Note: the PDK is modified. The flow below ran on IHP SG13G2 with a modified .lib file, in which the cells' delays, pin capacitances and power were randomly rescaled. The results are therefore not those of the original IHP SG13G2. The other PDK files (.lef, .gds, wire RC) are unchanged.

[src/rtl/game_report_tx_pkg.sv]
`default_nettype none
// ----------------------------------------------------------------------------
// game_report_tx_pkg : shared types, message tables and byte helpers for the
//                      UART game-event reporter.          Rev 1.0
// ----------------------------------------------------------------------------
package game_report_tx_pkg;

  typedef enum logic [3:0] {
    NONE, WAIT, LEFT, RIGHT, DOWN, DROP, HOLD, ROTATE, ROTATE_REV
  } state_type;

  typedef enum logic [1:0] {REP_CMD, REP_SCORE, REP_OVER} report_kind_t;

  typedef enum logic [2:0] {ST_IDLE, ST_POP, ST_SEND, ST_ARM, ST_DRAIN} report_fsm_t;

  typedef struct packed {
    report_kind_t kind;
    logic [15:0]  payload;
  } report_entry_t;

  localparam int SCORE_LEN = 7;
  localparam int OVER_LEN  = 11;

  localparam byte OVER_MSG [0:10] = '{
    8'h47, 8'h41, 8'h4D, 8'h45, 8'h20, 8'h4F, 8'h56, 8'h45, 8'h52, 8'h0D, 8'h0A
  };

  // Zero marks a command that is never reported.
  function automatic logic [7:0] cmd_char(state_type c);
    case (c)
      LEFT:       return 8'h61;
      RIGHT:      return 8'h64;
      DOWN:       return 8'h73;
      DROP:       return 8'h77;
      HOLD:       return 8'h63;
      ROTATE:     return 8'h78;
      ROTATE_REV: return 8'h7A;
      default:    return 8'h00;
    endcase
  endfunction

  function automatic logic cmd_reportable(state_type c);
    return cmd_char(c) != 8'h00;
  endfunction

  function automatic logic [7:0] hex_digit(logic [3:0] d);
    return (d < 4'd10) ? 8'h30 + {4'h0, d} : 8'h37 + {4'h0, d};
  endfunction

  function automatic logic [3:0] last_idx(report_kind_t k);
    case (k)
      REP_SCORE: return 4'(SCORE_LEN - 1);
      REP_OVER:  return 4'(OVER_LEN - 1);
      default:   return 4'd0;
    endcase
  endfunction

  function automatic logic [7:0] msg_byte(report_entry_t e, logic [3:0] idx);
    logic [7:0] b;
    b = 8'h00;
    case (e.kind)
      REP_CMD:   b = e.payload[7:0];
      REP_SCORE: begin
        case (idx)
          4'd0:    b = 8'h50;
          4'd1:    b = hex_digit(e.payload[15:12]);
          4'd2:    b = hex_digit(e.payload[11:8]);
          4'd3:    b = hex_digit(e.payload[7:4]);
          4'd4:    b = hex_digit(e.payload[3:0]);
          4'd5:    b = 8'h0D;
          4'd6:    b = 8'h0A;
          default: b = 8'h00;
        endcase
      end
      REP_OVER:  if (idx < 4'(OVER_LEN)) b = OVER_MSG[idx];
      default:   b = 8'h00;
    endcase
    return b;
  endfunction

endpackage
`default_nettype wire

[src/rtl/game_report_tx_if.sv]
`default_nettype none
// ----------------------------------------------------------------------------
// game_report_tx_if : transmit handshake between the reporter and the uart.
//                     Rev 1.0
// ----------------------------------------------------------------------------
interface game_report_tx_if;
  logic       transmit;
  logic [7:0] tx_byte;
  logic       tx_busy;

  modport master (output transmit, output tx_byte, input tx_busy);
  modport slave  (input transmit, input tx_byte, output tx_busy);
endinterface
`default_nettype wire

[src/rtl/game_report_tx_event_fifo.sv]
`default_nettype none
// ----------------------------------------------------------------------------
// game_report_tx_event_fifo : DEPTH-entry event FIFO with head-of-queue output.
//                             Rev 1.0
// ----------------------------------------------------------------------------
module game_report_tx_event_fifo
  import game_report_tx_pkg::*;
#(
  parameter int DEPTH = 8
) (
  input  logic          clk,
  input  logic          rst,
  input  logic          wr_en,
  input  report_entry_t wr_data,
  input  logic          rd_en,
  output report_entry_t rd_data,
  output logic          full,
  output logic          empty
);

  localparam int AW = $clog2(DEPTH);

  report_entry_t   mem [DEPTH];
  logic [AW-1:0]   wr_ptr;
  logic [AW-1:0]   rd_ptr;
  logic [AW:0]     count;
  logic            wr_ok;
  logic            rd_ok;

  // A pop frees the slot the same cycle, so a full FIFO still takes a write.
  assign rd_ok   = rd_en && !empty;
  assign wr_ok   = wr_en && (!full || rd_ok);
  assign full    = (count == (AW+1)'(DEPTH));
  assign empty   = (count == '0);
  assign rd_data = mem[rd_ptr];

  always_ff @(posedge clk) begin
    if (wr_ok) mem[wr_ptr] <= wr_data;
  end

  always_ff @(posedge clk or posedge rst) begin
    if (rst) begin
      wr_ptr <= '0;
      rd_ptr <= '0;
      count  <= '0;
    end else begin
      if (wr_ok) wr_ptr <= wr_ptr + AW'(1);
      if (rd_ok) rd_ptr <= rd_ptr + AW'(1);
      case ({wr_ok, rd_ok})
        2'b10:   count <= count + (AW+1)'(1);
        2'b01:   count <= count - (AW+1)'(1);
        default: count <= count;
      endcase
    end
  end

endmodule
`default_nettype wire

[src/rtl/game_report_tx.sv]
`default_nettype none
// ----------------------------------------------------------------------------
// game_report_tx : queues game events and serialises them as ASCII messages
//                  into the uart transmit handshake.      Rev 1.0
// ----------------------------------------------------------------------------
module game_report_tx
  import game_report_tx_pkg::*;
#(
  parameter int DEPTH = 8
) (
  input  logic                    clk,
  input  logic                    rst,
  input  logic                    cmd_valid,
  input  state_type               cmd,
  input  logic                    score_valid,
  input  logic [15:0]             score,
  input  logic                    game_over,
  game_report_tx_if.master        uart,
  output logic                    pending,
  output logic [7:0]              drop_cnt
);

  report_fsm_t   state;
  report_entry_t cur;
  logic [3:0]    idx;

  report_entry_t wr_entry;
  report_entry_t head;
  logic          wr_req;
  logic          rd_en;
  logic          full;
  logic          empty;
  logic          cmd_ok;
  logic [1:0]    collide;
  logic          overflow;
  logic [8:0]    drop_sum;

  assign cmd_ok = cmd_valid && cmd_reportable(cmd);

  always_comb begin
    wr_req           = 1'b0;
    wr_entry.kind    = REP_CMD;
    wr_entry.payload = 16'h0000;
    collide          = 2'd0;
    if (game_over) begin
      wr_req        = 1'b1;
      wr_entry.kind = REP_OVER;
      collide       = {1'b0, score_valid} + {1'b0, cmd_ok};
    end else if (score_valid) begin
      wr_req           = 1'b1;
      wr_entry.kind    = REP_SCORE;
      wr_entry.payload = score;
      collide          = {1'b0, cmd_ok};
    end else if (cmd_ok) begin
      wr_req           = 1'b1;
      wr_entry.payload = {8'h00, cmd_char(cmd)};
    end
  end

  assign rd_en    = (state == ST_POP);
  assign overflow = wr_req && full && !rd_en;
  assign drop_sum = {1'b0, drop_cnt} + 9'(collide) + 9'(overflow);
  assign pending  = !empty || (state != ST_IDLE);

  game_report_tx_event_fifo #(.DEPTH(DEPTH)) u_fifo (
    .clk     (clk),
    .rst     (rst),
    .wr_en   (wr_req),
    .wr_data (wr_entry),
    .rd_en   (rd_en),
    .rd_data (head),
    .full    (full),
    .empty   (empty)
  );

  always_ff @(posedge clk or posedge rst) begin
    if (rst) begin
      drop_cnt <= 8'd0;
    end else begin
      drop_cnt <= (drop_sum > 9'd255) ? 8'd255 : drop_sum[7:0];
    end
  end

  // transmit/tx_byte are loaded on entry to SEND so they are valid for exactly that cycle.
  always_ff @(posedge clk or posedge rst) begin
    if (rst) begin
      state         <= ST_IDLE;
      cur           <= '0;
      idx           <= 4'd0;
      uart.transmit <= 1'b0;
      uart.tx_byte  <= 8'h00;
    end else begin
      uart.transmit <= 1'b0;
      case (state)
        ST_IDLE: begin
          if (!empty) state <= ST_POP;
        end
        ST_POP: begin
          cur           <= head;
          idx           <= 4'd0;
          uart.transmit <= 1'b1;
          uart.tx_byte  <= msg_byte(head, 4'd0);
          state         <= ST_SEND;
        end
        ST_SEND: begin
          state <= ST_ARM;
        end
        ST_ARM: begin
          if (uart.tx_busy) state <= ST_DRAIN;
        end
        ST_DRAIN: begin
          if (!uart.tx_busy) begin
            if (idx == last_idx(cur.kind)) begin
              state <= ST_IDLE;
            end else begin
              idx           <= idx + 4'd1;
              uart.transmit <= 1'b1;
              uart.tx_byte  <= msg_byte(cur, idx + 4'd1);
              state         <= ST_SEND;
            end
          end
        end
        default: state <= ST_IDLE;
      endcase
    end
  end

endmodule
`default_nettype wire
[src/flat_wrapper.sv]
// flat-port wrapper written by rule: the top's interface ports become plain ports
module game_report_tx_flat import game_report_tx_pkg::*;
#(
  parameter int DEPTH = 8
)
  (clk, rst, cmd_valid, cmd, score_valid, score, game_over, pending, drop_cnt, uart_transmit, uart_tx_byte, uart_tx_busy);
  game_report_tx_if uart_i ();
  input  logic clk;
  input  logic rst;
  input  logic cmd_valid;
  input  state_type cmd;
  input  logic score_valid;
  input  logic [15:0] score;
  input  logic game_over;
  output logic pending;
  output logic [7:0] drop_cnt;
  output wire logic [$bits(uart_i.transmit)-1:0] uart_transmit;
  output wire logic [$bits(uart_i.tx_byte)-1:0] uart_tx_byte;
  input wire logic [$bits(uart_i.tx_busy)-1:0] uart_tx_busy;
  assign uart_transmit = uart_i.transmit;
  assign uart_tx_byte = uart_i.tx_byte;
  assign uart_i.tx_busy = uart_tx_busy;
  game_report_tx #(.DEPTH(DEPTH)) u_core (.clk(clk), .rst(rst), .cmd_valid(cmd_valid), .cmd(cmd), .score_valid(score_valid), .score(score), .game_over(game_over), .uart(uart_i), .pending(pending), .drop_cnt(drop_cnt));
endmodule
[config.mk]
export PLATFORM = ihp-sg13g2
export DESIGN_NAME = game_report_tx_flat
export DESIGN_NICKNAME = d
export VERILOG_FILES = /design/src/rtl/game_report_tx_pkg.sv /design/src/rtl/game_report_tx_if.sv /design/src/rtl/game_report_tx_event_fifo.sv /design/src/rtl/game_report_tx.sv /design/src/flat_wrapper.sv
export SDC_FILE = /design/constraint.sdc
export NUM_CORES = 1
export LEC_CHECK = 0
export BUFFER_PORTS_ARGS = -buffer_cell sg13g2_buf_2
export CAP_MARGIN = 30
export CORE_MARGIN = 35
export CORE_UTILIZATION = 35
export DETAILED_ROUTE_END_ITERATION = 10
export GPL_ROUTABILITY_DRIVEN = 0
export LIB_FILES = /design/modified/sg13g2_stdcell_typ_1p20V_25C.lib
export PLACE_DENSITY_LB_ADDON = 0.25
export SLEW_MARGIN = 20
export SYNTH_ARGS = -nofsm -noshare
export SYNTH_HDL_FRONTEND = slang
export SYNTH_SLANG_ARGS = --single-unit
[constraint.sdc]
create_clock -name clk -period 4.62 [get_ports clk]
set_input_delay 0.231 -clock clk [delete_from_list [all_inputs] [get_ports clk]]
set_output_delay 0.231 -clock clk [all_outputs]
set_load 0.01 [all_outputs]
[ihp-sg13g2_excerpts/config.mk]
# Excerpt of ihp-sg13g2/config.mk
# A value set with ?= is a default, which the design's own settings replace.
export DONT_USE_CELLS += \
sg13g2_lgcp_1 \
sg13g2_sighold \
sg13g2_slgcp_1 \
sg13g2_dfrbp_2
export IO_PLACER_V ?= Metal2
export IO_PLACER_H ?= Metal3
export MIN_ROUTING_LAYER    ?= Metal2
export MAX_ROUTING_LAYER    ?= Metal5
[ihp-sg13g2_excerpts/tech.lef]
# Excerpt of ihp-sg13g2/lef/sg13g2_tech.lef
LAYER Metal2
  TYPE ROUTING ;
  DIRECTION VERTICAL ;
  PITCH 0.48 ;
  WIDTH 0.20 ;
END Metal2
LAYER Metal3
  TYPE ROUTING ;
  DIRECTION HORIZONTAL ;
  PITCH 0.42 ;
  WIDTH 0.20 ;
END Metal3
LAYER Metal4
  TYPE ROUTING ;
  DIRECTION VERTICAL ;
  PITCH 0.48 ;
  WIDTH 0.20 ;
END Metal4
LAYER Metal5
  TYPE ROUTING ;
  DIRECTION HORIZONTAL ;
  PITCH 0.42 ;
  WIDTH 0.20 ;
END Metal5
# Excerpt of ihp-sg13g2/lef/sg13g2_stdcell.lef
SITE CoreSite
  CLASS CORE ;
  SIZE 0.48 BY 3.78 ;
END CoreSite
[ihp-sg13g2_excerpts/setRC.tcl]
# Excerpt of ihp-sg13g2/setRC.tcl
# kohm/um and pF/um, for estimates until the routed wires are extracted.
set_layer_rc -layer Metal2 -resistance 2.53519E-03 -capacitance 1.69121E-04
set_layer_rc -layer Metal3 -resistance 1.54329E-03 -capacitance 1.82832E-04
set_layer_rc -layer Metal4 -resistance 6.31424E-04 -capacitance 1.66454E-04
set_layer_rc -layer Metal5 -resistance 6.84051E-04 -capacitance 8.57431E-05
set_wire_rc -signal -resistance 2.07259E-03 -capacitance 1.73072E-04
set_wire_rc -clock -resistance 2.48603E-03 -capacitance 1.44812E-04
[ihp-sg13g2_excerpts/modified/cells.lib]
/* modified .lib (not the original values) */
/* An excerpt, not the whole library; the values are the modified ones that the flow read. It holds,
   for a selection of cell families, the type with the most instances after synthesis of the first
   run. Some cells of the worst setup path after synthesis of the first run are included. Some of
   that path's arcs have their delay table, with only the index points near the path's slews and
   loads. Where several tables fit an arc's edges, the slowest sets its delay; tables that set no
   delay on this path are left out. The other tables are samples, cut to their first index points.
   Other cells, attributes and tables are omitted. */
/* /design/modified/sg13g2_stdcell_typ_1p20V_25C.lib (modified) */
library (sg13g2_stdcell_typ_1p20V_25C) {
  delay_model : table_lookup;
  capacitive_load_unit (1,pf);
  leakage_power_unit : "1pW";
  time_unit : "1ns";
  voltage_unit : "1V";
  nom_voltage : 1.2;
  power_lut_template (POWER_7x7ds1) {
    variable_1 : input_transition_time;
    variable_2 : total_output_net_capacitance;
  }
  lu_table_template (TIMING_DELAY_7x7ds1) {
    variable_1 : input_net_transition;
    variable_2 : total_output_net_capacitance;
  }
  power_lut_template (passive_POWER_7x1ds1) {
    variable_1 : input_transition_time;
  }
  cell (sg13g2_a21oi_1) {
    area : 9.072;
    cell_leakage_power : 132.793;
    pin (Y) {
      direction : "output";
      function : "!((A1*A2)+B1)";
      timing () {
        related_pin : "A2";
        timing_sense : negative_unate;
        timing_type : combinational;
        cell_fall (TIMING_DELAY_7x7ds1) {
          index_1 ("0.0186, 0.0966");
          index_2 ("0.001, 0.0234, 0.039");
          values ( \
            "0.0411028, 0.129948, 0.190118", \
            "0.0681737, 0.165048, 0.225717" \
          );
        }
      }
    }
    pin (A1) {
      direction : "input";
      capacitance : 0.00301392;
    }
    pin (A2) {
      direction : "input";
      capacitance : 0.00304949;
    }
    pin (B1) {
      direction : "input";
      capacitance : 0.00287829;
    }
  }
  cell (sg13g2_and2_1) {
    area : 9.072;
    cell_leakage_power : 268.34;
    pin (X) {
      direction : "output";
      function : "(A*B)";
      timing () {
        related_pin : "B";
        timing_sense : positive_unate;
        timing_type : combinational;
        cell_rise (TIMING_DELAY_7x7ds1) {
          index_1 ("0.0966, 0.174");
          index_2 ("0.001, 0.0234");
          values ( \
            "0.147584, 0.24855", \
            "0.178147, 0.280851" \
          );
        }
      }
    }
    pin (A) {
      direction : "input";
      capacitance : 0.00249171;
    }
    pin (B) {
      direction : "input";
      capacitance : 0.0024854;
    }
  }
  cell (sg13g2_buf_1) {
    area : 7.2576;
    cell_leakage_power : 130.174;
    pin (X) {
      direction : "output";
      function : "A";
    }
    pin (A) {
      direction : "input";
      capacitance : 0.00305558;
    }
  }
  cell (sg13g2_buf_4) {
    area : 14.5152;
    pin (X) {
      direction : "output";
      function : "A";
      timing () {
        related_pin : "A";
        timing_sense : positive_unate;
        timing_type : combinational;
        cell_rise (TIMING_DELAY_7x7ds1) {
          index_1 ("0.0186, 0.0966, 0.174");
          index_2 ("0.001, 0.0936");
          values ( \
            "0.0765317, 0.15819", \
            "0.121567, 0.204502", \
            "0.153435, 0.239041" \
          );
        }
      }
    }
    pin (A) {
      direction : "input";
      capacitance : 0.0049979;
    }
  }
  cell (sg13g2_dfrbpq_1) {
    area : 48.9888;
    cell_leakage_power : 653.46;
    pin (Q) {
      direction : "output";
      function : "IQ";
      timing () {
        related_pin : "CLK";
        timing_sense : non_unate;
        timing_type : rising_edge;
        cell_rise (TIMING_DELAY_7x7ds1) {
          index_1 ("0.0186, 0.0966");
          index_2 ("0.001, 0.0234");
          values ( \
            "0.192264, 0.272514", \
            "0.238476, 0.319433" \
          );
        }
      }
    }
    pin (CLK) {
      direction : "input";
      capacitance : 0.00271429;
      internal_power () {
        rise_power (passive_POWER_7x1ds1) {
          index_1 ("0.0186, 0.0966, 0.174");
          values ( \
            "0.00762229, 0.00735574, 0.00737396" \
          );
        }
      }
    }
    pin (D) {
      direction : "input";
      capacitance : 0.00139123;
    }
    pin (RESET_B) {
      direction : "input";
      capacitance : 0.00498493;
    }
    ff (IQ,IQN) {
      clear : "RESET_B'";
      clocked_on : "CLK";
      next_state : "D";
    }
  }
  cell (sg13g2_inv_1) {
    area : 5.4432;
    cell_leakage_power : 96.3949;
    pin (Y) {
      direction : "output";
      function : "!(A)";
      timing () {
        related_pin : "A";
        timing_sense : negative_unate;
        timing_type : combinational;
        cell_rise (TIMING_DELAY_7x7ds1) {
          index_1 ("0.0186, 0.0966");
          index_2 ("0.001, 0.0234, 0.039");
          values ( \
            "0.0246776, 0.101876, 0.153764", \
            "0.0478001, 0.152855, 0.20681" \
          );
        }
      }
    }
    pin (A) {
      direction : "input";
      capacitance : 0.00321154;
    }
  }
  cell (sg13g2_mux2_1) {
    area : 18.144;
    cell_leakage_power : 285.753;
    pin (X) {
      direction : "output";
      function : "(!S*A0)+(S*A1)";
      internal_power () {
        related_pin : "S";
        rise_power (POWER_7x7ds1) {
          index_1 ("0.0186, 0.0966, 0.174");
          index_2 ("0.001, 0.0234, 0.039");
          values ( \
            "0.00835063, 0.00870078, 0.00872608", \
            "0.0082666, 0.00859899, 0.00865272", \
            "0.00823789, 0.00850515, 0.00856182" \
          );
        }
      }
    }
    pin (A0) {
      direction : "input";
      capacitance : 0.00383716;
    }
    pin (A1) {
      direction : "input";
      capacitance : 0.00398076;
    }
    pin (S) {
      direction : "input";
      capacitance : 0.00696943;
    }
  }
  cell (sg13g2_mux2_2) {
    area : 19.9584;
    pin (X) {
      direction : "output";
      function : "(!S*A0)+(S*A1)";
      timing () {
        related_pin : "S";
        timing_sense : negative_unate;
        timing_type : combinational;
        when : "(A0 * !A1)";
        cell_rise (TIMING_DELAY_7x7ds1) {
          index_1 ("0.0186, 0.0966");
          index_2 ("0.001, 0.0468");
          values ( \
            "0.205428, 0.33051", \
            "0.259265, 0.384447" \
          );
        }
      }
    }
    pin (A0) {
      direction : "input";
      capacitance : 0.00382547;
    }
    pin (A1) {
      direction : "input";
      capacitance : 0.00396787;
    }
    pin (S) {
      direction : "input";
      capacitance : 0.00695821;
    }
  }
  cell (sg13g2_nand2_1) {
    area : 7.2576;
    cell_leakage_power : 100.745;
    pin (Y) {
      direction : "output";
      function : "!(A*B)";
      timing () {
        related_pin : "A";
        timing_sense : negative_unate;
        timing_type : combinational;
        cell_rise (TIMING_DELAY_7x7ds1) {
          index_1 ("0.0186, 0.0966, 0.174");
          index_2 ("0.001, 0.0234");
          values ( \
            "0.0245354, 0.0938091", \
            "0.047202, 0.139874", \
            "0.0585136, 0.176373" \
          );
        }
      }
    }
    pin (A) {
      direction : "input";
      capacitance : 0.00303023;
    }
    pin (B) {
      direction : "input";
      capacitance : 0.00312703;
    }
  }
  cell (sg13g2_nor2_1) {
    area : 7.2576;
    cell_leakage_power : 173.31;
    pin (Y) {
      direction : "output";
      function : "!(A+B)";
    }
    pin (A) {
      direction : "input";
      capacitance : 0.00422655;
    }
    pin (B) {
      direction : "input";
      capacitance : 0.00405749;
    }
  }
  cell (sg13g2_nor4_2) {
    area : 21.7728;
    pin (Y) {
      direction : "output";
      function : "!(A+B+C+D)";
      timing () {
        related_pin : "C";
        timing_sense : negative_unate;
        timing_type : combinational;
        cell_rise (TIMING_DELAY_7x7ds1) {
          index_1 ("0.0186, 0.0966");
          index_2 ("0.001, 0.0468");
          values ( \
            "0.123511, 0.494783", \
            "0.155473, 0.530049" \
          );
        }
      }
    }
    pin (A) {
      direction : "input";
      capacitance : 0.00800484;
    }
    pin (B) {
      direction : "input";
      capacitance : 0.00794685;
    }
    pin (C) {
      direction : "input";
      capacitance : 0.00788416;
    }
    pin (D) {
      direction : "input";
      capacitance : 0.00769222;
    }
  }
  cell (sg13g2_o21ai_1) {
    area : 9.072;
    cell_leakage_power : 196.292;
    pin (Y) {
      direction : "output";
      function : "!((A1+A2)*B1)";
      timing () {
        related_pin : "A1";
        timing_sense : negative_unate;
        timing_type : combinational;
        cell_rise (TIMING_DELAY_7x7ds1) {
          index_1 ("0.0186, 0.0966, 0.174");
          index_2 ("0.001, 0.0234");
          values ( \
            "0.0661731, 0.221391", \
            "0.0943948, 0.253472", \
            "0.112745, 0.280927" \
          );
        }
      }
      internal_power () {
        related_pin : "B1";
        rise_power (POWER_7x7ds1) {
          index_1 ("0.0186, 0.0966, 0.174");
          index_2 ("0.001, 0.0234");
          values ( \
            "0.00150174, 0.00195714", \
            "0.00136574, 0.00174785", \
            "0.00149723, 0.00161957" \
          );
        }
      }
    }
    pin (A1) {
      direction : "input";
      capacitance : 0.00333783;
    }
    pin (A2) {
      direction : "input";
      capacitance : 0.00330719;
    }
    pin (B1) {
      direction : "input";
      capacitance : 0.00317753;
    }
  }
  cell (sg13g2_or2_1) {
    area : 9.072;
    cell_leakage_power : 109.15;
    pin (X) {
      direction : "output";
      function : "(A+B)";
    }
    pin (A) {
      direction : "input";
      capacitance : 0.00281437;
    }
    pin (B) {
      direction : "input";
      capacitance : 0.00261872;
    }
  }
  cell (sg13g2_or2_2) {
    area : 10.8864;
    pin (X) {
      direction : "output";
      function : "(A+B)";
      timing () {
        related_pin : "A";
        timing_sense : positive_unate;
        timing_type : combinational;
        cell_fall (TIMING_DELAY_7x7ds1) {
          index_1 ("0.0186, 0.0966");
          index_2 ("0.001, 0.0468, 0.078");
          values ( \
            "0.142271, 0.234841, 0.279197", \
            "0.178445, 0.271631, 0.316387" \
          );
        }
      }
    }
    pin (A) {
      direction : "input";
      capacitance : 0.00279994;
    }
    pin (B) {
      direction : "input";
      capacitance : 0.00260334;
    }
  }
  cell (sg13g2_tiehi) {
    area : 7.2576;
    cell_leakage_power : 66.1954;
    pin (L_HI) {
      direction : "output";
      function : "1";
    }
  }
  cell (sg13g2_xnor2_1) {
    area : 14.5152;
    cell_leakage_power : 307.732;
    pin (Y) {
      direction : "output";
      function : "!(A^B)";
      timing () {
        related_pin : "A";
        timing_sense : non_unate;
        timing_type : combinational;
        cell_rise (TIMING_DELAY_7x7ds1) {
          index_1 ("0.0186, 0.0966, 0.174");
          index_2 ("0.001, 0.0234, 0.039");
          values ( \
            "0.0663632, 0.227426, 0.337143", \
            "0.0999641, 0.266671, 0.376832", \
            "0.120838, 0.300568, 0.41168" \
          );
        }
      }
    }
    pin (A) {
      direction : "input";
      capacitance : 0.00792672;
    }
    pin (B) {
      direction : "input";
      capacitance : 0.00717452;
    }
  }
}
(results with the modified .lib)
# Word-level counts from Yosys, hierarchy flattened
# Memory sizes are Yosys's and may differ from the RTL's.
# Cells that the tools add are included.
# word_totals
mem_bits_ro	128
memories	2
mem_bits_rw	144
in_bits	26
ff_bits	52
output_inout_bits	18
# mem_list
memory	depth	width	rd	rd_ports_with_merged_regs	wr	line_no	rtl
u_core.u_fifo.mem	8	18	1	0	1	game_report_tx_event_fifo.sv:23	report_entry_t mem [DEPTH];
(no name shown)	16	8	1	0	0	game_report_tx_pkg.sv:75	REP_OVER: if (idx < 4'(OVER_LEN)) b = OVER_MSG[idx];
# classes
mux	42
n_eq_ne	29
bitwise_logic	1
n_reduce_logical	21
add_sub_neg	16
magnitude_cmp	7
# op_table
op	n
8-bit two-way mux	11
6-bit by 4-bit adder with 7-bit output, first input constant	8
8-bit case mux with 7 select lines	1
7-bit case mux with 7 select lines	1
8-bit case mux with 3 select lines	2
16-bit two-way mux	2
4-bit by 3-bit equality test with 1-bit output, second input constant	7
4-bit case mux with 2 select lines	3
4-bit < comparator, second input constant	5
4-bit by 2-bit equality test with 1-bit output, second input constant	4
4-bit two-way mux	4
8-bit case mux with 2 select lines	1
3-bit case mux with 5 select lines	1
8-bit by 2-bit adder with 9-bit output	1
9-bit by 1-bit adder with 9-bit output	1
9-bit by 8-bit > comparator with 1-bit output, second input constant	1
1-bit two-way mux	9
3-bit two-way mux	3
4-bit by 1-bit adder with 4-bit output, second input constant	2
4-bit equality test, second input constant	2
4-bit zero test	2
2-bit inequality test, second input constant	4
8-bit nonzero test	1
3-bit by 1-bit adder with 3-bit output, second input constant	2
21 further kinds	38

# Logic depth before layout (Yosys ltp)
# Gate-level depths: netlist of the first run.
# logic_depth
word_depth	12
ltp_mapped	11
ltp_nobuf	7

# Hierarchy
# From an unflattened synthesis of the first run, not the netlist that was laid out.
# unflattened
cells_unflattened	855
hier_area_um2	18593.6
# modules_own_cells
module	cells_each	area_per_inst_um2	instances	seq_area_each_um2
game_report_tx_event_fifo	464	13025.5	1	7544.3
game_report_tx	391	5568.1	1	2057.5

# Least setup slack after synthesis of the first run
# Ideal clock, no wire load.
# synth_timing
path_type	input -> register
start	input cmd[1]
end	register u_core.drop_cnt[6]
arrival_ns	1.924
setup_time_ns	0.159
stages	9
setup_slack_ns	2.537
required_ns	4.461
cell_sequence	or2_2 > mux2_2 > and2_1 > buf_4 > a21oi_1 > or4_1 > buf_4 > nor4_2 > mux2_1
# synth_between
elab_chain_cells	12
word_cells_on_any_way	22
cone_classes	add/sub (3); order compare (1); eq/ne (7); mux (7); reduce/logical (4)
# synth_rtl
item	line_no	rtl
start: declaration	flat_wrapper.sv:11	input state_type cmd;
4-bit equality test (tied with other cells)	game_report_tx_pkg.sv:30	case (c)
7-bit case mux with 7 select lines (*)	game_report_tx_pkg.sv:30	
8-bit nonzero test (*)	game_report_tx_pkg.sv:43	return cmd_char(c) != 8'h00;
1-bit logical AND (*)	game_report_tx.sv:38	assign cmd_ok = cmd_valid && cmd_reportable(cmd);
branches (longest 5 deep; another with 8-bit by 2-bit adder with 9-bit output)	--	
9-bit by 1-bit adder with 9-bit output (*)	game_report_tx.sv:62	assign drop_sum = {1'b0, drop_cnt} + 9'(collide) + 9'(overflow);
9-bit by 8-bit > comparator with 1-bit output	game_report_tx.sv:80	drop_cnt <= (drop_sum > 9'd255) ? 8'd255 : drop_sum[7:0];
8-bit two-way mux (*)	game_report_tx.sv:80	
end signal: assignment	game_report_tx.sv:80	
end: declaration	game_report_tx.sv:20	output logic [7:0] drop_cnt
# Every way passes the cells marked *.
# A chain may end at the register's enable or synchronous reset.

# Final worst setup path of the first run
# layout_timing
start	register u_core.u_fifo.rd_ptr[0]
end	register, netlist name u_core.uart.tx_byte[6]
# layout_between
elab_chain_cells	4
word_cells_on_any_way	6
cone_classes	eq/ne (2); mux (2); reduce/logical (1); memory (1)
# layout_rtl
item	line_no	rtl
start: declaration	game_report_tx_event_fifo.sv:25	logic [AW-1:0] rd_ptr;
start signal: assignment	game_report_tx_event_fifo.sv:48	if (rd_ok) rd_ptr <= rd_ptr + AW'(1);
memory 8 x 18 bit (*)	--	
2-bit equality test (tied with other cells)	game_report_tx_pkg.sv:61	case (e.kind)
8-bit case mux with 3 select lines (*)	game_report_tx_pkg.sv:61	
8-bit case mux with 2 select lines (*)	game_report_tx.sv:94	case (state)
# Mark *: on every way between the ends. The rest lies on a longest branch, timed or not.

# Use of the excerpt's cells after synthesis of the first run
# synth_cells_by_type
cell_type	n	total_area_um2
dfrbpq_1	196	9601.8
o21ai_1	129	1170.3
nand2_1	122	885.4
mux2_1	101	1832.5
buf_1	44	319.3
a21oi_1	41	372.0
nor2_1	37	268.5
and2_1	23	208.7
inv_1	23	125.2
buf_4	15	217.7
xnor2_1	11	159.7
or2_1	6	54.4
nor4_2	2	43.5
mux2_2	2	39.9
or2_2	1	10.9
tiehi	1	7.3
types not in the excerpt (22)	199	3256.7
total	953	18573.8

# Slew, load and delay along the worst setup path after synthesis of the first run
# Ideal clock, no wire load.
# synth_launch
path_type	input -> register
port_arrival_ns	0.2310
# synth_path_arcs
cell_type	arc	edge_in_out	in_slew_ns	load_cap_pF	arc_delay_ns
or2_2	A -> X	fall -> fall	0.0000	0.0138	0.1596
mux2_2	S -> X	fall -> rise	0.0579	0.0210	0.2873
and2_1	B -> X	rise -> rise	0.1008	0.0052	0.1682
buf_4	A -> X	rise -> rise	0.0532	0.0175	0.1111
a21oi_1	A2 -> Y	rise -> fall	0.0390	0.0070	0.0725
or4_1	B -> X	fall -> fall	0.0827	0.0048	0.2570
buf_4	A -> X	fall -> fall	0.0564	0.0317	0.1102
nor4_2	C -> Y	fall -> rise	0.0429	0.0099	0.2057
mux2_1	S -> X	rise -> fall	0.2003	0.0014	0.3214
# synth_capture
arrival_ns	1.9240
required_ns	4.4607
setup_slack_ns	2.5367

(results with the modified .lib)
==> flow_summary_export.csv, run 1 <==
group,metric,value,unit
status,outcome,"complete, but fails checks",
status,violations,"max-fanout violations",
cells_and_area,final_layout_size_suffix_gt1_share,9.31,%
clock_network,cts_buffers,49,
floorplan,die_h,300,µm
sta,clock_skew,0.00690,ns
place,port_buffers,43,
sta,worst_slew_pin_slew,0.649,ns
pwr,irDropWorstVdd,3.45,mV
grt,grt_pass1_vias,7672,
logic_synthesis,synth_ff_type,"dfrbpq_1",
routing,drc,0,
grt,grt_overflow,0,
pwr,leakage,2370,nW
grt,track_usage,4.97,%
clock_network,ctsResizeCount,0,
logic_synthesis,syn_inst,953,
floorplan,core_area,0.0521,mm²
sta,drv_fanout,1,
critical_path,critPathKind,"register to register",
routing,first_pass_iters,4,
place,dpl.hpwl,26200,µm
pwr,power.internal,4.16,mW
clock_network,clkSlewWorstSetupHoldPaths,0.03,ns
sta,setup_ws,1.86,ns
worst_hold_path,whs_path_depth,3,
pwr,netSwitchingFraction,31.4,%
sta,fin_tns_setup,0,ns
logic_synthesis,avgSynthCellArea,19.5,µm²
sta,slew_violations,0,
cells_and_area,n_antenna_cell,0,
pwr,power.share.sequential,43.4,%
worst_hold_path,hp-start,"score[12]",
critical_path,r2r_slack,1.86,ns
floorplan,start_util,35.6,%
logic_synthesis,synth_top_area_share,51.7,%
logic_synthesis,ys.warnings.count,1,
logic_synthesis,synth-seq-cells,196,
cells_and_area,fin_nets,1216,
logic_synthesis,yosysSeqAreaShare,51.7,%
cells_and_area,mostFrequentLayoutCell,"dfrbpq_1",
critical_path,crit_path_end_kind,"register",
cells_and_area,final_cell_mix,"dfrbpq_1 (196), tiehi (144), o21ai_1 (129), nand2_1 (122), mux2_1 (101)",
sta,min_period_over_period,59.7,%
routing,antenna_left,0,
floorplan,die_area,0.0902,mm²
routing,drtIter0Drc,374,
sta,setup_viol,0,
pwr,p_per_area,285,mW/mm²
sta,finalHoldViolCount,0,
sta,fmax,362,MHz
floorplan,io_pins,44,
job,cap_violations,0,
grt,antenna_found_initial,0,
place,preCtsSetupSlack,1.78,ns
floorplan,die_x,300,µm
critical_path,reg2reg_depth,8,
clock_network,cts_tree,"built",
clock_network,clkLatencyLatePin,0.46,ns
critical_path,regToRegStartpoint,"u_core.u_fifo.rd_ptr[0]",
worst_hold_path,hp-class,"input port to register",
sta,rsz0062_at_grt,"false",
sta,relSlewSlack,74.1,%
pwr,power.share.clock,24.9,%
pwr,p_switching,1.90,mW
critical_path,worstPathRequired,4.93,ns
critical_path,r2r_end,"u_core.uart.tx_byte[6]",
clock_network,clockRootBuffer,"buf_8",
clock_network,clock_sinks,196,
critical_path,crit_path_start_kind,"register",
pwr,combPwrFrac,31.7,%
routing,via_per_inst,6.10,
clock_network,clk_path_buf_depth,3,
logic_synthesis,netlist_area,0.0186,mm²
worst_hold_path,whs_endpoint,"u_core.u_fifo.mem[6][12]",
clock_network,htreeDepth,5,
routing,wl_per_cell,28.6,µm
critical_path,path_max_fanout,8,
floorplan,tap_cells,0,
sta,period_needed,2.76,ns
grt,grt_max_degree,17,
logic_synthesis,ys_types,38,
routing,wirelength,34100,µm
floorplan,rows,60,
cells_and_area,area_growth_syn_to_layout,14.5,%
critical_path,worstPathArrival,3.07,ns
cells_and_area,nFillCells,3165,
logic_synthesis,synth_area_leaders,"dfrbpq_1 (52%), mux2_1 (9.9%), mux4_1 (7.6%), o21ai_1 (6.3%), nand2_1 (4.8%)",
grt,grt_pass1_wl,52600,µm
routing,dr_total_vias,7267,
logic_synthesis,yosysTopAreaCell,"dfrbpq_1",
cell families after synthesis:
kind of cell	Yosys count	share of synthesized area [%]
AND/OR/NAND/NOR	300	13.9
flip-flops	196	51.7
XOR/XNOR	17	1.33
multiplexers	140	17.7
AO/OA/AOI/OAI	196	10.1
buffers and inverters	103	5.29
other	1	0.0391
sequential cells by signal (all words and copies together) (netlist names):
signal	count
u_core.u_fifo.wr_ptr	3
u_core.u_fifo.rd_ptr	3
u_core.u_fifo.count	4
u_core.state	3
u_core.cur	18
u_core.drop_cnt	8
u_core.uart.tx_byte	8
u_core.idx	4
u_core.uart.transmit	1
u_core.u_fifo.mem	144
Yosys cell counts (3+ instances only):
master and instances:
a21o_1 12, a21oi_1 41, a221oi_1 9, a22oi_1 5, and2_1 23, buf_1 44, buf_2 15, buf_4 15
buf_8 4, dfrbpq_1 196, inv_1 23, mux2_1 101, mux4_1 37, nand2_1 122, nand2_2 6, nand2b_1 22
nand3_1 14, nand3b_1 5, nand4_1 6, nor2_1 37, nor2b_1 24, nor3_1 12, nor3_2 3, nor4_1 8
o21ai_1 129, or2_1 6, or4_1 3, xnor2_1 11, xor2_1 6
power by group through the flow:
stage / Clock [mW] / Combinational (mW) / Sequential, mW
floorplan: 0 / 1.64 / 2.51
global placement: 0 / 1.92 / 2.66
detailed placement: 0 / 1.94 / 2.66
CTS: 1.53 / 1.95 / 2.64
global route: 1.60 / 2.12 / 2.70
finish: 1.51 / 1.92 / 2.63
timing repair:
action                    in CTS  in global routing
setup buffers                  0                  0
hold buffers                   1                  0
hold endpoints to repair       2                  0
final cells by class:
| type | count | area [µm²] | share of cell area [%] |
|---|---|---|---|
| Tie cell | 144 | 1050 | 4.91 |
| Multi-Input combinational cell | 653 | 7980 | 37.5 |
| Sequential cell | 196 | 9600 | 45.1 |
| Inverter | 23 | 125 | 0.589 |
| Timing Repair Buffer | 123 | 980 | 4.61 |
| Clock buffer | 53 | 1530 | 7.21 |
metrics by stage:
stage	hold slack (ns)	util (%)	power [mW]	cell area [µm²]	instances
6_report	0.0689	40.8	6.07	21300	1192
5_1_grt	0.0446	40.8	6.42	21300	1192
4_1_cts	0.0407	40.8	6.12	21300	1192
3_5_place_dp	0.333	37.8	4.60	19700	1138
3_3_place_gp	0.329	37.8	4.57	19700	1138
2_1_floorplan	0.317	-	4.15	19600	1096
how the worst max path moves through the flow:
| stage | start | endpoint | slack, ns |
|---|---|---|---|
| floorplan | cmd[1] | u_core.drop_cnt[6] | 2.54 |
| global placement | u_core.u_fifo.rd_ptr[0] | u_core.uart.tx_byte[6] | 1.89 |
| detailed placement | cmd[1] | u_core.u_fifo.mem[6][6] | 1.78 |
| CTS | u_core.u_fifo.rd_ptr[0] | u_core.uart.tx_byte[6] | 1.88 |
| global route | u_core.u_fifo.rd_ptr[0] | u_core.uart.tx_byte[6] | 1.68 |
| finish | u_core.u_fifo.rd_ptr[0] | u_core.uart.tx_byte[6] | 1.86 |
critical path, stage by stage, from the launching register on:
cell and delay (ns):
dfrbpq_1 0.40, buf_1 0.39, buf_1 0.48, mux4_1 0.55, mux2_1 0.26, nor3_1 0.15
a21o_1 0.11, a21oi_1 0.07, mux2_1 0.20
layer usage:
| metal | global-route usage, % | part of all wire (%) | routed length, µm |
|---|---|---|---|
| Metal2 | 12.0 | 54 | 18400 |
| Metal3 | 8.17 | 44 | 15200 |
| Metal4 | 0.0424 | 1.5 | 502 |
| Metal5 | 0 | 0 | 0 |
Power figures use the tool's default switching activity.
==> inputs of run 2 (changes only) <==
Settings changed: ABC_AREA set to 1.
Clock period 4.62 ns to 2.5 ns, I/O delays scaled along.
(results with the modified .lib)
==> run 2 against run 1 <==
  * Global-route usage rose by 0.67 points
  * Critical path type unchanged
  * Critical endpoint is now u_core.drop_cnt[5]
  * The run still ends with max-fanout violations unresolved
  * Clock skew rose by 0.00083 ns
  * Hold slack lost 0.034 ns
  * Die area down 2.2%
  * Largest power group unchanged
  * Clock power is 85% higher
  * Combinational power grew 93%
  * Largest cell class unchanged
==> flow_summary_export.csv, run 2 <==
group,metric,value,unit
status,outcome,"complete, but fails checks",
status,violations,"max-fanout violations",
floorplan,rows,59,
critical_path,crit_top_cell,"nand2_2",
job,cap_violations,0,
grt,grt_max_degree,17,
cells_and_area,final_area,0.0212,mm²
sta,fmax,439,MHz
floorplan,start_util,35.7,%
critical_path,crit_path_start_kind,"register",
clock_network,ctsResizeCount,0,
logic_synthesis,synth_top_area_share,53.2,%
pwr,p_switching,4.00,mW
logic_synthesis,yosysSeqAreaShare,53.2,%
logic_synthesis,ys_types,33,
place,port_buffers,43,
clock_network,clkSlewWorstSetupHoldPaths,0.03,ns
routing,wl_metal2,19700,µm
sta,finalHoldViolCount,0,
sta,worst_slew_pin_slew,0.548,ns
critical_path,crit_family,"simple AND/OR/NAND/NOR gates",
place,placed_area,0.0196,mm²
critical_path,path_max_fanout,8,
grt,grt_pass1_wl,58300,µm
clock_network,clk_path_buf_depth,3,
pwr,netSwitchingFraction,35.7,%
critical_path,cp_slowest_stage_delay,0.37,ns
cells_and_area,area_growth_syn_to_layout,17.5,%
pwr,report.power.total,11.2,mW
routing,wirelength,38200,µm
floorplan,die_h,297,µm
routing,wl_metal4,955,µm
sta,clock_skew,0.00773,ns
cells_and_area,reg_top3,"u_core.u_fifo.mem: 144 flops, u_core.cur: 18 flops",
pwr,combPwrFrac,33.0,%
place,preCtsSetupSlack,0.252,ns
sta,period_needed,2.28,ns
logic_synthesis,yosysTopAreaCell,"dfrbpq_1",
grt,grt_pass1_vias,8557,
critical_path,path_buf_inv,3,
place,dpl.hpwl,29500,µm
sta,rsz0062_at_grt,"false",
cells_and_area,final_cell_count_no_fill,1459,
routing,drc,0,
clock_network,clockRootBuffer,"buf_8",
floorplan,io_pins,44,
routing,first_pass_iters,4,
cells_and_area,regMostFlops,"u_core.u_fifo.mem",
cells_and_area,final_layout_size_suffix_gt1_share,8.57,%
logic_synthesis,synth.most_common_cell,"nand2_1",
cells_and_area,n_antenna_cell,0,
logic_synthesis,netlist_top_cells_count,"nand2_1 (267), dfrbpq_1 (196), o21ai_1 (196)",
sta,setup_viol,0,
routing,drtIter0Drc,351,
clock_network,clkLatencyLatePin,0.47,ns
pwr,p_per_area,530,mW/mm²
critical_path,worstPathArrival,2.58,ns
logic_synthesis,netlist_area,0.0180,mm²
critical_path,cpMaxStageDelayCell,"nand3_1",
critical_path,worstPathCellList,"inv_4 > nand3_1 > inv_8 > nor4_2 > nand2_2 > o21ai_1 > nand2_2 > a21oi_2 > nand4_1 > inv_2 > nand3_1 > nand2_2",
worst_hold_path,hp-class,"input port to register",
pwr,irDropWorstVdd,9.70,mV
sta,relSlewSlack,78.2,%
logic_synthesis,syn_inst,1191,
clock_network,clock_sinks,196,
routing,wl_metal3,17500,µm
sta,drv_fanout,1,
floorplan,die_x,297,µm
sta,min_period_over_period,91.1,%
cells_and_area,largest_reg_flops,144,
sta,slew_violations,0,
grt,track_usage,5.64,%
pwr,power.internal,7.22,mW
pwr,leakage,2240,nW
floorplan,tap_cells,0,
routing,antenna_left,0,
routing,via_per_inst,5.89,
routing,wl_per_cell,26.2,µm
cells_and_area,fin_nets,1483,
clock_network,cts_tree,"built",
sta,holdWs,0.0348,ns
logic_synthesis,synth-seq-cells,196,
clock_network,holdBufCountCts,3,
cells_and_area,nFillCells,3163,
critical_path,worstPathRequired,2.80,ns
sta,fin_tns_setup,0,ns
routing,dr_total_vias,8599,
place,place_inst,1403,
pwr,power.share.sequential,42.0,%
grt,grt_overflow,0,
critical_path,crit_path_end_kind,"register",
clock_network,cts_setup_buffers,0,
cells_and_area,mostFrequentLayoutCell,"nand2_1",
logic_synthesis,ys.warnings.count,1,
floorplan,die_area,0.0882,mm²
clock_network,htreeDepth,5,
floorplan,core_area,0.0505,mm²
logic_synthesis,synth_area_leaders,"dfrbpq_1 (53%), nand2_1 (11%), o21ai_1 (9.9%), nand3_1 (5.3%), a21oi_1 (3.9%)",
logic_synthesis,synth_ff_type,"dfrbpq_1",
cells_and_area,final_cell_mix,"nand2_1 (267), o21ai_1 (196), dfrbpq_1 (196), tiehi (144), nand3_1 (105)",
clock_network,cts_buffers,49,
critical_path,critPathKind,"register to register",
logic_synthesis,avgSynthCellArea,15.1,µm²
grt,antenna_found_initial,0,
sta,setup_ws,0.222,ns
pwr,power.share.clock,25.0,%
cells_and_area,fin_util,41.9,%
==> run 2: power by group through the flow <==
stage | Clock [mW] | Combinational, mW | Sequential (mW)
after global routing | 2.97 | 4.22 | 4.82
after detailed placement | 0 | 3.71 | 4.75
final | 2.80 | 3.70 | 4.72
after global placement | 0 | 3.68 | 4.73
after floorplan | 0 | 2.63 | 4.58
after CTS | 2.84 | 3.73 | 4.73
==> run 2: cell families after synthesis <==
group,synth area share (%)
DFF,53.2
and+or+nand+nor,22.9
buffers and inverters,6.31
xor gates and xnor gates,0.885
AOI/OAI and AO/OA,15.5
other,0.0402
muxes,1.11
==> run 2: cell type report <==
cell class | instances | area [µm²] | area share [%]
repair buffers | 145 | 1180 | 5.55
clock buffers | 53 | 1530 | 7.24
inverters | 93 | 546 | 2.58
tie cells | 144 | 1050 | 4.93
flip-flops and latches | 196 | 9600 | 45.3
multi-input cells | 828 | 7290 | 34.4
==> run 2: metal layers <==
metal	vias up	GRT usage (%)	share of wire (%)
Metal5	-	0	0
Metal4	0	0.0523	2.5
Metal3	158	9.52	46
Metal2	3950	13.3	52
Metal1	4491	-	-
==> run 2: worst paths after layout <==
| path | startpoint | end | slack (ns) | cells after the start |
|---|---|---|---|---|
| min in group asynchronous | rst | u_core.cur[6] | 0.23 | 2 |
| worst min-delay path | score[13] | u_core.u_fifo.mem[6][13] | 0.03 | 3 |
| worst min register to register | u_core.u_fifo.mem[1][16] | u_core.u_fifo.mem[1][16] | 0.34 | 2 |
| max in group asynchronous | rst | u_core.drop_cnt[6] | 1.71 | 4 |
| worst max-delay path | u_core.state[1] | u_core.drop_cnt[5] | 0.22 | 12 |
| worst max register to register | u_core.state[1] | u_core.drop_cnt[5] | 0.22 | 12 |
==> run 2: worst min-delay path: stages <==
cell and delay, ns:
buf_2 0.06, nand2_1 0.18, o21ai_1 0.09
==> inputs of run 3 (changes only) <==
Settings changed: CTS_BUF_LIST set to sg13g2_buf_4 sg13g2_buf_8.
(results with the modified .lib)
==> run 3 against run 2 <==
  * The run still ends with max-fanout violations unresolved
  * Hold slack better by 0.062 ns
  * Final cell count down 0.14%
  * Sequential share of layout area up 0.85 points
  * Global-route usage is essentially flat
  * Via count is 1.0% lower
  * Design area fell by 1.8%
  * Die area is the same
  * Fmax shrank 0.21%
  * Largest power group unchanged
==> flow_summary_export.csv, run 3 (synthesized netlist as in run 2, its figures left out) <==
group,metric,value,unit
sta,holdWs,0.0968,ns
floorplan,die_x,297,µm
worst_hold_path,hp-class,"input port to register",
grt,grt_max_degree,17,
critical_path,crit_path_start_kind,"register",
grt,use_metal4,0.0523,%
place,place_inst,1403,
clock_network,clk_path_buf_depth,3,
cells_and_area,regMostFlops,"u_core.u_fifo.mem",
pwr,leakage,2250,nW
sta,period_needed,2.28,ns
cells_and_area,final_cell_mix,"nand2_1 (267), o21ai_1 (196), dfrbpq_1 (196), tiehi (144), nand3_1 (105)",
grt,antenna_found_initial,0,
clock_network,cts_buffers,49,
floorplan,io_pins,44,
grt,grt_pass1_wl,58200,µm
sta,fmax,438,MHz
sta,fin_tns_setup,0,ns
status,violations,"max-fanout violations",
sta,relSlewSlack,77.7,%
cells_and_area,largest_reg_flops,144,
place,port_buffers,43,
critical_path,path_max_fanout,8,
sta,min_period_over_period,91.3,%
place,placed_area,0.0196,mm²
cells_and_area,mostFrequentLayoutCell,"nand2_1",
floorplan,tap_cells,0,
floorplan,core_area,0.0505,mm²
routing,via_per_inst,5.84,
cells_and_area,area_growth_syn_to_layout,15.3,%
grt,busiest_layer,"Metal2",
critical_path,worstPathArrival,2.49,ns
clock_network,clock_sinks,196,
routing,antenna_left,0,
floorplan,die_h,297,µm
cells_and_area,final_area,0.0208,mm²
job,cap_violations,0,
routing,drtIter0Drc,356,
cells_and_area,fin_nets,1481,
clock_network,clkLatencyLatePin,0.37,ns
cells_and_area,final_cell_count_no_fill,1457,
floorplan,die_area,0.0882,mm²
cells_and_area,n_antenna_cell,0,
clock_network,cts_tree,"built",
grt,grtUsagemetal3,9.54,%
floorplan,start_util,35.7,%
clock_network,clkSlewWorstSetupHoldPaths,0.03,ns
grt,track_usage,5.61,%
sta,drv_fanout,1,
grt,metal2_usage,13.2,%
routing,drc,0,
clock_network,htreeDepth,5,
floorplan,rows,59,
cells_and_area,reg_top3,"u_core.u_fifo.mem: 144 flops, u_core.cur: 18 flops",
routing,wl_per_cell,26.1,µm
clock_network,clockRootBuffer,"buf_8",
cells_and_area,nFillCells,3188,
sta,rsz0062_at_grt,"false",
routing,dr_total_vias,8513,
pwr,p_per_area,513,mW/mm²
sta,worst_slew_pin_slew,0.560,ns
sta,setup_ws,0.217,ns
cells_and_area,final_layout_size_suffix_gt1_share,8.58,%
critical_path,worstPathRequired,2.71,ns
critical_path,crit_path_end_kind,"register",
pwr,irDropWorstVdd,10.6,mV
grt,grt_pass1_vias,8554,
sta,clock_skew,0.00954,ns
sta,finalHoldViolCount,0,
routing,wirelength,38000,µm
critical_path,critPathKind,"register to register",
place,preCtsSetupSlack,0.252,ns
sta,setup_viol,0,
grt,grt_overflow,0,
status,outcome,"complete, but fails checks",
place,dpl.hpwl,29500,µm
routing,first_pass_iters,4,
sta,slew_violations,0,
run 3: cell count changes in the layout (fill, tap and decap cells not counted):
cell / delta
buf_16: -16
buf_8: +16
buf_1: -4
inv_1: +4
dlygate4sd3_1: -2
run 3: worst max-delay path, cell delays in order (launching register included):
cell      delay [ns]
dfrbpq_1        0.28
inv_4           0.06
nand3_1         0.15
inv_8           0.08
nor4_2          0.23
nand2_2         0.14
o21ai_1         0.20
nand2_2         0.11
a21oi_2         0.13
nand4_1         0.23
inv_2           0.08
nand3_1         0.37
nand2_2         0.08
run 3: what timing repair did:
item / in CTS / in global routing
hold endpoints to repair: 1 / 0
resized for setup: 0 / 0
setup buffers: 0 / 0
hold buffers: 1 / 0
run 3: path summary, 6_finish.rpt:
path | startpoint | end | slack (ns) | cells past startpoint
hold reg to reg | u_core.u_fifo.mem[1][16] | u_core.u_fifo.mem[1][16] | 0.34 | 2
hold / removal | score[12] | u_core.u_fifo.mem[6][12] | 0.1 | 3
min in group asynchronous | rst | u_core.cur[6] | 0.32 | 2
max in group asynchronous | rst | u_core.drop_cnt[6] | 1.62 | 4
setup / recovery | u_core.state[1] | u_core.drop_cnt[5] | 0.22 | 12
setup reg to reg | u_core.state[1] | u_core.drop_cnt[5] | 0.22 | 12
run 3: cell type report:
type	count	area (µm²)	area share, %
Clock buffer	49	1160	5.56
Clock inverter	4	21.8	0.105
Inverter	93	546	2.63
Multi-Input combinational cell	828	7290	35.0
Sequential cell	196	9600	46.2
Tie cell	144	1050	5.02
Timing Repair Buffer	143	1140	5.49
run 3: per-layer routing:
layer	wire [µm]	vias up
Metal2	19800	3905
Metal4	815	0
Metal1	-	4480
Metal3	17500	128
Metal5	0	-
run 3: report_power, final:
part           switching [mW]  internal [mW]
Combinational            2.38           1.32
Clock                   0.972           1.28
Sequential              0.540           4.18
run 3: per-stage QoR:
step / power [mW] / utilization (%)
global route: 11.5 / 41.2
global placement: 8.41 / 38.8
finish: 10.7 / 41.2
detailed placement: 8.46 / 38.8
floorplan: 7.21 / -
CTS: 10.7 / 41.2
